**config.mk**
```make
export PLATFORM = ihp-sg13g2
export DESIGN_NAME = adder_ctrl_flat
export DESIGN_NICKNAME = d
export VERILOG_FILES = /design/src/rtl/adder_ctrl_if.sv /design/src/rtl/adder_ctrl.sv /design/src/flat_wrapper.sv
export SDC_FILE = /design/constraint.sdc
export NUM_CORES = 1
export LEC_CHECK = 0
export BUFFER_PORTS_ARGS = -buffer_cell sg13g2_buf_2
export CORE_MARGIN = 17
export CORE_UTILIZATION = 50
export CTS_CLUSTER_SIZE = 8
export DETAILED_ROUTE_END_ITERATION = 8
export GPL_TIMING_DRIVEN = 0
export MAX_ROUTING_LAYER = Metal4
export PLACE_DENSITY = 0.78
export SYNTH_ARGS = -nofsm -noshare
export SYNTH_HDL_FRONTEND = slang
export SYNTH_SLANG_ARGS = --single-unit
```
**constraint.sdc**
```tcl
create_clock -name clock -period 3.8 [get_ports clock]
set_input_delay 0.57 -clock clock [delete_from_list [all_inputs] [get_ports clock]]
set_output_delay 0.57 -clock clock [all_outputs]
set_load 0.05 [all_outputs]
```
**src/rtl/adder_ctrl_if.sv**
```systemverilog
// -----------------------------------------------------------------------------
// adder_ctrl_if
// Memory-port bundle between the vector-adder sequencer and the TSIM memory.
//   request channel : mem_req_valid/ready, mem_req_opcode (1=write),
//                     mem_req_len (beats-1), mem_req_addr (byte address)
//   write channel   : mem_wr_valid/ready, mem_wr_bits
//   read channel    : mem_rd_valid/ready, mem_rd_bits
// master = sequencer side, slave = memory side.
// -----------------------------------------------------------------------------
interface adder_ctrl_if #(
   parameter int MEM_LEN_BITS  = 8,
   parameter int MEM_ADDR_BITS = 64,
   parameter int MEM_DATA_BITS = 64
);
   logic                     mem_req_valid;
   logic                     mem_req_ready;
   logic                     mem_req_opcode;
   logic [MEM_LEN_BITS-1:0]  mem_req_len;
   logic [MEM_ADDR_BITS-1:0] mem_req_addr;
   logic                     mem_wr_valid;
   logic                     mem_wr_ready;
   logic [MEM_DATA_BITS-1:0] mem_wr_bits;
   logic                     mem_rd_valid;
   logic                     mem_rd_ready;
   logic [MEM_DATA_BITS-1:0] mem_rd_bits;

   modport master (
      output mem_req_valid, mem_req_opcode, mem_req_len, mem_req_addr,
      output mem_wr_valid, mem_wr_bits, mem_rd_ready,
      input  mem_req_ready, mem_wr_ready, mem_rd_valid, mem_rd_bits
   );

   modport slave (
      input  mem_req_valid, mem_req_opcode, mem_req_len, mem_req_addr,
      input  mem_wr_valid, mem_wr_bits, mem_rd_ready,
      output mem_req_ready, mem_wr_ready, mem_rd_valid, mem_rd_bits
   );
endinterface

```
**src/rtl/adder_ctrl.sv**
```systemverilog
// -----------------------------------------------------------------------------
// adder_ctrl
// Sequencer for the vector adder: on launch it computes c[i] = a[i] + b[i]
// for i = 0..length-1, one read of a, one read of b and one write of c per
// element, strictly one memory transaction at a time. At the end it pulses
// finish together with event_counter_valid and reports the number of active
// cycles on event_counter_value.
// Ports:
//   clock, reset          : single clock, synchronous active-high reset
//   launch                : level start request (only looked at when idle)
//   finish                : one-cycle completion pulse
//   event_counter_valid   : one-cycle pulse, coincident with finish
//   event_counter_value   : active-cycle count of the last run
//   length, a/b/c_addr    : run parameters, latched at launch
//   mem                   : memory port bundle (master side)
// -----------------------------------------------------------------------------
module adder_ctrl #(
   parameter int MEM_LEN_BITS   = 8,
   parameter int MEM_ADDR_BITS  = 64,
   parameter int MEM_DATA_BITS  = 64,
   parameter int HOST_DATA_BITS = 32
) (
   input  logic                      clock,
   input  logic                      reset,
   input  logic                      launch,
   output logic                      finish,
   output logic                      event_counter_valid,
   output logic [HOST_DATA_BITS-1:0] event_counter_value,
   input  logic [HOST_DATA_BITS-1:0] length,
   input  logic [HOST_DATA_BITS-1:0] a_addr,
   input  logic [HOST_DATA_BITS-1:0] b_addr,
   input  logic [HOST_DATA_BITS-1:0] c_addr,
   adder_ctrl_if.master              mem
);

   localparam logic [MEM_ADDR_BITS-1:0]  BEAT_BYTES = MEM_ADDR_BITS'(MEM_DATA_BITS / 8);
   localparam logic [HOST_DATA_BITS-1:0] HOST_ONE   = HOST_DATA_BITS'(1'b1);
   localparam logic [HOST_DATA_BITS-1:0] HOST_ZERO  = {HOST_DATA_BITS{1'b0}};
   localparam logic [MEM_ADDR_BITS-1:0]  ADDR_ZERO  = {MEM_ADDR_BITS{1'b0}};
   localparam logic [MEM_DATA_BITS-1:0]  DATA_ZERO  = {MEM_DATA_BITS{1'b0}};

   typedef enum logic [2:0] {
      IDLE   = 3'd0,
      REQ_A  = 3'd1,
      DATA_A = 3'd2,
      REQ_B  = 3'd3,
      DATA_B = 3'd4,
      REQ_C  = 3'd5,
      DATA_C = 3'd6,
      DONE   = 3'd7
   } state_t;

   state_t                    state_q;
   logic [HOST_DATA_BITS-1:0] len_q;
   logic [HOST_DATA_BITS-1:0] a_base_q;
   logic [HOST_DATA_BITS-1:0] b_base_q;
   logic [HOST_DATA_BITS-1:0] c_base_q;
   logic [HOST_DATA_BITS-1:0] idx_q;
   logic [HOST_DATA_BITS-1:0] cnt_q;
   logic [MEM_DATA_BITS-1:0]  a_q;
   logic [MEM_DATA_BITS-1:0]  b_q;
   logic                      finish_q;
   logic                      req_valid_q;
   logic                      req_opcode_q;
   logic [MEM_ADDR_BITS-1:0]  req_addr_q;
   logic                      wr_valid_q;
   logic [MEM_DATA_BITS-1:0]  wr_bits_q;
   logic                      rd_ready_q;

   logic                      req_fire_s;
   logic                      rd_fire_s;
   logic                      wr_fire_s;
   logic [HOST_DATA_BITS-1:0] idx_next_s;
   logic [HOST_DATA_BITS-1:0] cnt_inc_s;
   logic [MEM_DATA_BITS-1:0]  sum_s;

   // Byte address of element idx in the buffer starting at base (wraps modulo 2^MEM_ADDR_BITS).
   function automatic logic [MEM_ADDR_BITS-1:0] elem_addr(
      input logic [HOST_DATA_BITS-1:0] base,
      input logic [HOST_DATA_BITS-1:0] idx
   );
      logic [MEM_ADDR_BITS-1:0] base_ext;
      logic [MEM_ADDR_BITS-1:0] idx_ext;
      base_ext = MEM_ADDR_BITS'(base);
      idx_ext  = MEM_ADDR_BITS'(idx);
      return base_ext + idx_ext * BEAT_BYTES;
   endfunction

   // Handshake qualifiers, next index, next cycle count and element sum (carry discarded).
   always_comb begin
      req_fire_s = req_valid_q & mem.mem_req_ready;
      rd_fire_s  = rd_ready_q & mem.mem_rd_valid;
      wr_fire_s  = wr_valid_q & mem.mem_wr_ready;
      idx_next_s = idx_q + HOST_ONE;
      cnt_inc_s  = cnt_q + HOST_ONE;
      sum_s      = a_q + b_q;
   end

   // Sequencer FSM; every output is a register loaded on the transition into its state.
   always_ff @(posedge clock) begin
      if (reset) begin
         state_q      <= IDLE;
         len_q        <= HOST_ZERO;
         a_base_q     <= HOST_ZERO;
         b_base_q     <= HOST_ZERO;
         c_base_q     <= HOST_ZERO;
         idx_q        <= HOST_ZERO;
         cnt_q        <= HOST_ZERO;
         a_q          <= DATA_ZERO;
         b_q          <= DATA_ZERO;
         finish_q     <= 1'b0;
         req_valid_q  <= 1'b0;
         req_opcode_q <= 1'b0;
         req_addr_q   <= ADDR_ZERO;
         wr_valid_q   <= 1'b0;
         wr_bits_q    <= DATA_ZERO;
         rd_ready_q   <= 1'b0;
      end else begin
         finish_q <= 1'b0;
         case (state_q)
            IDLE: begin
               if (launch) begin
                  len_q    <= length;
                  a_base_q <= a_addr;
                  b_base_q <= b_addr;
                  c_base_q <= c_addr;
                  idx_q    <= HOST_ZERO;
                  cnt_q    <= HOST_ZERO;
                  if (length == HOST_ZERO) begin
                     state_q  <= DONE;
                     finish_q <= 1'b1;
                  end else begin
                     state_q      <= REQ_A;
                     req_valid_q  <= 1'b1;
                     req_opcode_q <= 1'b0;
                     req_addr_q   <= elem_addr(a_addr, HOST_ZERO);
                  end
               end
            end
            REQ_A, REQ_B: begin
               cnt_q <= cnt_inc_s;
               if (req_fire_s) begin
                  req_valid_q <= 1'b0;
                  rd_ready_q  <= 1'b1;
                  state_q     <= (state_q == REQ_A) ? DATA_A : DATA_B;
               end
            end
            DATA_A: begin
               cnt_q <= cnt_inc_s;
               if (rd_fire_s) begin
                  a_q          <= mem.mem_rd_bits;
                  rd_ready_q   <= 1'b0;
                  req_valid_q  <= 1'b1;
                  req_opcode_q <= 1'b0;
                  req_addr_q   <= elem_addr(b_base_q, idx_q);
                  state_q      <= REQ_B;
               end
            end
            DATA_B: begin
               cnt_q <= cnt_inc_s;
               if (rd_fire_s) begin
                  b_q          <= mem.mem_rd_bits;
                  rd_ready_q   <= 1'b0;
                  req_valid_q  <= 1'b1;
                  req_opcode_q <= 1'b1;
                  req_addr_q   <= elem_addr(c_base_q, idx_q);
                  state_q      <= REQ_C;
               end
            end
            REQ_C: begin
               cnt_q <= cnt_inc_s;
               if (req_fire_s) begin
                  req_valid_q <= 1'b0;
                  wr_valid_q  <= 1'b1;
                  wr_bits_q   <= sum_s;
                  state_q     <= DATA_C;
               end
            end
            DATA_C: begin
               cnt_q <= cnt_inc_s;
               if (wr_fire_s) begin
                  wr_valid_q <= 1'b0;
                  idx_q      <= idx_next_s;
                  if (idx_next_s == len_q) begin
                     state_q  <= DONE;
                     finish_q <= 1'b1;
                  end else begin
                     state_q      <= REQ_A;
                     req_valid_q  <= 1'b1;
                     req_opcode_q <= 1'b0;
                     req_addr_q   <= elem_addr(a_base_q, idx_next_s);
                  end
               end
            end
            DONE: begin
               state_q <= IDLE;
            end
            default: begin
               state_q     <= IDLE;
               req_valid_q <= 1'b0;
               wr_valid_q  <= 1'b0;
               rd_ready_q  <= 1'b0;
            end
         endcase
      end
   end

   assign finish              = finish_q;
   assign event_counter_valid = finish_q;
   // The counter is frozen outside the active states, so it holds the run's count until the next launch.
   assign event_counter_value = cnt_q;

   assign mem.mem_req_valid  = req_valid_q;
   assign mem.mem_req_opcode = req_opcode_q;
   assign mem.mem_req_len    = {MEM_LEN_BITS{1'b0}};
   assign mem.mem_req_addr   = req_addr_q;
   assign mem.mem_wr_valid   = wr_valid_q;
   assign mem.mem_wr_bits    = wr_bits_q;
   assign mem.mem_rd_ready   = rd_ready_q;

endmodule

```
**src/flat_wrapper.sv**
```systemverilog
// flat-port wrapper written by rule: the top's interface ports become plain ports
module adder_ctrl_flat 
#(
   parameter int MEM_LEN_BITS   = 8,
   parameter int MEM_ADDR_BITS  = 64,
   parameter int MEM_DATA_BITS  = 64,
   parameter int HOST_DATA_BITS = 32
)
  (clock, reset, launch, finish, event_counter_valid, event_counter_value, length, a_addr, b_addr, c_addr, mem_mem_req_valid, mem_mem_req_opcode, mem_mem_req_len, mem_mem_req_addr, mem_mem_wr_valid, mem_mem_wr_bits, mem_mem_rd_ready, mem_mem_req_ready, mem_mem_wr_ready, mem_mem_rd_valid, mem_mem_rd_bits);
  adder_ctrl_if #(.MEM_LEN_BITS(MEM_LEN_BITS), .MEM_ADDR_BITS(MEM_ADDR_BITS), .MEM_DATA_BITS(MEM_DATA_BITS)) mem_i ();
  input  logic clock;
  input  logic reset;
  input  logic launch;
  output logic finish;
  output logic event_counter_valid;
  output logic [HOST_DATA_BITS-1:0] event_counter_value;
  input  logic [HOST_DATA_BITS-1:0] length;
  input  logic [HOST_DATA_BITS-1:0] a_addr;
  input  logic [HOST_DATA_BITS-1:0] b_addr;
  input  logic [HOST_DATA_BITS-1:0] c_addr;
  output wire logic [$bits(mem_i.mem_req_valid)-1:0] mem_mem_req_valid;
  output wire logic [$bits(mem_i.mem_req_opcode)-1:0] mem_mem_req_opcode;
  output wire logic [$bits(mem_i.mem_req_len)-1:0] mem_mem_req_len;
  output wire logic [$bits(mem_i.mem_req_addr)-1:0] mem_mem_req_addr;
  output wire logic [$bits(mem_i.mem_wr_valid)-1:0] mem_mem_wr_valid;
  output wire logic [$bits(mem_i.mem_wr_bits)-1:0] mem_mem_wr_bits;
  output wire logic [$bits(mem_i.mem_rd_ready)-1:0] mem_mem_rd_ready;
  input wire logic [$bits(mem_i.mem_req_ready)-1:0] mem_mem_req_ready;
  input wire logic [$bits(mem_i.mem_wr_ready)-1:0] mem_mem_wr_ready;
  input wire logic [$bits(mem_i.mem_rd_valid)-1:0] mem_mem_rd_valid;
  input wire logic [$bits(mem_i.mem_rd_bits)-1:0] mem_mem_rd_bits;
  assign mem_mem_req_valid = mem_i.mem_req_valid;
  assign mem_mem_req_opcode = mem_i.mem_req_opcode;
  assign mem_mem_req_len = mem_i.mem_req_len;
  assign mem_mem_req_addr = mem_i.mem_req_addr;
  assign mem_mem_wr_valid = mem_i.mem_wr_valid;
  assign mem_mem_wr_bits = mem_i.mem_wr_bits;
  assign mem_mem_rd_ready = mem_i.mem_rd_ready;
  assign mem_i.mem_req_ready = mem_mem_req_ready;
  assign mem_i.mem_wr_ready = mem_mem_wr_ready;
  assign mem_i.mem_rd_valid = mem_mem_rd_valid;
  assign mem_i.mem_rd_bits = mem_mem_rd_bits;
  adder_ctrl #(.MEM_LEN_BITS(MEM_LEN_BITS), .MEM_ADDR_BITS(MEM_ADDR_BITS), .MEM_DATA_BITS(MEM_DATA_BITS), .HOST_DATA_BITS(HOST_DATA_BITS)) u_core (.clock(clock), .reset(reset), .launch(launch), .finish(finish), .event_counter_valid(event_counter_valid), .event_counter_value(event_counter_value), .length(length), .a_addr(a_addr), .b_addr(b_addr), .c_addr(c_addr), .mem(mem_i));
endmodule
```
==> results_dict.tcl <==
set metrics [dict create \
    status "complete, no violations" \
    syn_to_final_growth_pct 21.5 \
    min_period_ps 3690 \
    drive_above_1_share_pct 10.8 \
    wl_metal4_um 11100 \
    ys_seq_area_share_pct 39.7 \
    clockBufferDepth 3 \
    finalHoldViolCount 0 \
    core.rowCount 85 \
    vdd_drop_max_uv 5850 \
    dr.pass1.iters 5 \
    wl_um 150000 \
    ys_top_cells_by_count "nand2_1, a21oi_1, buf_1, dfrbpq_1, nor2_1" \
    gp_congestion 0.706 \
    synth_seq_cells 428 \
    postCtsHoldBufs 0 \
    worst-path-buf-inv 8 \
    min_period_over_period_pct 97.2 \
    max_slew.worst_pin.slew_ps 531 \
    relSlewSlack_pct 78.8 \
    drt_iter0_drc 2685 \
    maxCapViolCount 0 \
    wl_metal2_um 68100 \
    critPathTopFamily "compound AO/OA/AOI/OAI gates" \
    p_leak_uw 2.81 \
    drt-vias-per-instance 6.08 \
    drc 0 \
    synth.most_common_cell "nand2_1" \
    route.metal3.wl_um 71300 \
    initial_core_util_pct 50.7 \
    yosysUniqueCellTypes 38 \
    via_count 30400 \
    cts_max_level 3 \
    synth.top_cell.area_share_pct 39.7 \
    grt_pass1_wl_um 217000 \
    cp.arrival_ps 3870 \
    fin_nets 5203 \
    drv_fanout 0 \
    portBuffers 334 \
    grt_pass1_vias 28800 \
    synth_flop_cell "dfrbpq_1" \
    drv_slew 0 \
    synthTopCellsByArea "dfrbpq_1, nand2_1, a21oi_1" \
    required_ps 3980 \
    fmax_ghz 0.271 \
    hp-class "reg2reg" \
    antennaDiodeCount 0 \
    core_um2 104000 \
    cts.clk_slew.worst_paths_ps 30 \
    path_max_fanout 8 \
    place_hpwl_um 125000 \
    tap_cells 0 \
    io_pins 372 \
    power.density_nw_per_um2 209 \
    path_cells "buf_4, buf_2, nand4_1, buf_2, nor4_2, buf_8, and4_1, buf_4, buf_4, and2_1, buf_2, a22oi_1, a221oi_1, nor2_1, a22oi_1, nand3_1, a221oi_1, or3_1, buf_4, a22oi_1, xnor2_1, o21ai_1, mux2_1, and2_1" \
    antenna_left 0 \
    place_ws_ps -591 \
    fill_cells 5647 \
    worst_path_largest_cell_delay_ps 280 \
    worst_hold_slack_ps 292 \
    finalSetupViolCount 0 \
    antenna_found_initial 0 \
    ys_warn_count 1 \
    synth_area_leader_cell "dfrbpq_1" \
    syn_area_um2 52900 \
    grtUsageTotal_pct 20.3 \
    wire_per_inst_um 30.1 \
    gr-total-overflow 0 \
    critPathSlowestCell "o21ai_1" \
    fp.dieW_um 359 \
    fin_area_um2 64200 \
    clock_skew_ps 10.6 \
    synthCells 3899 \
    crit_top_cell "buf_4" \
    dieArea_um2 129000 \
    cts_buffers 63 \
    cp-start-kind "register" \
    setup_tns_ps 0 \
    avgSynthCellArea_um2 13.6 \
    critical_path_class "reg2reg" \
    cts_root_buf "buf_16" \
    cts_tree "built" \
    clk_latency_ps 300 \
    fin_ws_ps 105 \
    grt_max_degree 9 \
    fp.dieH_um 359 \
    dpl_cell_area_um2 60800 \
    cp-end-kind "register" \
    cts_sinks 428 \
]
==> what timing repair did <==
| item | CTS | global route |
|---|---|---|
| setup buffers | 8 | 25 |
| gates cloned | 0 | 0 |
| hold endpoints to repair | 0 | 0 |
| pin swaps | 10 | 30 |
| setup endpoints to repair | 40 | 38 |
| resized for setup | 15 | 31 |
==> registers in the layout, indices dropped and copies added, names as in the netlist <==
signal                      count
u_core.mem.mem_req_valid        1
u_core.b_q                     64
u_core.a_q                     64
u_core.b_base_q                32
u_core.mem.mem_wr_bits         64
u_core.mem.mem_req_opcode       1
u_core.a_base_q                32
u_core.mem.mem_wr_valid         1
u_core.event_counter_value     32
u_core.c_base_q                32
u_core.idx_q                   32
u_core.event_counter_valid      1
u_core.mem.mem_rd_ready         1
u_core.len_q                   32
u_core.mem.mem_req_addr        36
u_core.state_q                  3
==> through the flow <==
stage / instances / power (µW) / utilization [%]
2_1_floorplan: 4361 / 8400 / -
5_1_grt: 5006 / 13800 / 61.6
3_3_place_gp: 4695 / 9200 / 56.8
4_1_cts: 4981 / 13300 / 61.3
6_report: 5006 / 13400 / 61.6
3_5_place_dp: 4907 / 9430 / 58.3
==> worst reg2reg max path: stages (launching register included) <==
cell      delay, ps
dfrbpq_1        170
buf_4            80
buf_2           130
nand4_1         130
buf_2           140
nor4_2          180
buf_8           130
and4_1          160
buf_4            90
buf_4           110
and2_1          100
buf_2           120
a22oi_1         120
a221oi_1        240
nor2_1           90
a22oi_1         190
nand3_1         160
a221oi_1        250
or3_1           150
buf_4            90
a22oi_1          60
xnor2_1         140
o21ai_1         280
mux2_1          160
and2_1           80
==> report_power, final <==
part | internal [µW] | switching [µW]
Clock | 2490 | 1420
Combinational | 853 | 1860
Sequential | 6640 | 162
==> final cells by class <==
cell class | count | area, µm² | share of cell area [%]
inverters | 103 | 564 | 0.878
multi-input cells | 2856 | 27300 | 42.5
clock inverters | 1 | 10.9 | 0.0169
tie cells | 464 | 3370 | 5.24
flip-flops and latches | 428 | 21000 | 32.6
plain buffers | 510 | 4150 | 6.46
repair buffers | 579 | 4920 | 7.65
clock buffers | 65 | 2950 | 4.59
==> placed cells by master (no fill, tap or decap), types with 8 or more instances in the layout <==
cell type  netlist  routed
and2_1          62      62
nor4_1          38      30
o21ai_1        238     238
and4_1          19      19
nand2_1        745     745
nor3_1         122     120
or2_1           36      36
buf_1          432     656
mux2_1          28      28
buf_4           22      29
nand2b_1        31      31
buf_8           12      15
a22oi_1         80      80
xnor2_1        211     211
nor2_1         314     310
a221oi_1        55      55
or3_1           16      16
inv_1          101     101
nor4_2           5      13
dfrbpq_1       428     428
tiehi            1     428
tielo            1      36
buf_16           0      65
a21o_1          63      63
a21oi_1        472     468
nand3b_1        20      20
nand3_1         91      91
and3_1          20      20
buf_2           44     389
nand4_1         55      55
a21oi_2          4       8
nor2b_1         29      28
xor2_1          86      86
==> cell families after synthesis <==
group,after synthesis,synth area share [%]
other,2,0.0275
buffers and inverters,613,8.90
muxes,28,0.961
DFF,428,39.7
xor gates and xnor gates,297,8.16
and+or+nand+nor,1619,25.3
AOI/OAI and AO/OA,912,17.0
==> per-layer routing <==
metal | track usage (%) | vias to the layer above | share of wire (%)
Metal4 | 0.556 | 0 | 7.4
Metal2 | 33.8 | 13800 | 45
Metal5 | - | - | 0
Metal1 | - | 15000 | -
Metal3 | 25.2 | 1618 | 47
==> worst paths after layout <==
kind,from,endpoint,slack [ps],depth (start not counted)
max,u_core.idx_q[8],u_core.mem.mem_req_addr[30],110,24
max reg2reg,u_core.idx_q[8],u_core.mem.mem_req_addr[30],110,24
min reg2reg,u_core.mem.mem_wr_bits[9],u_core.mem.mem_wr_bits[9],290,2
min,u_core.mem.mem_wr_bits[9],u_core.mem.mem_wr_bits[9],290,2
Power figures use the tool's default switching activity.
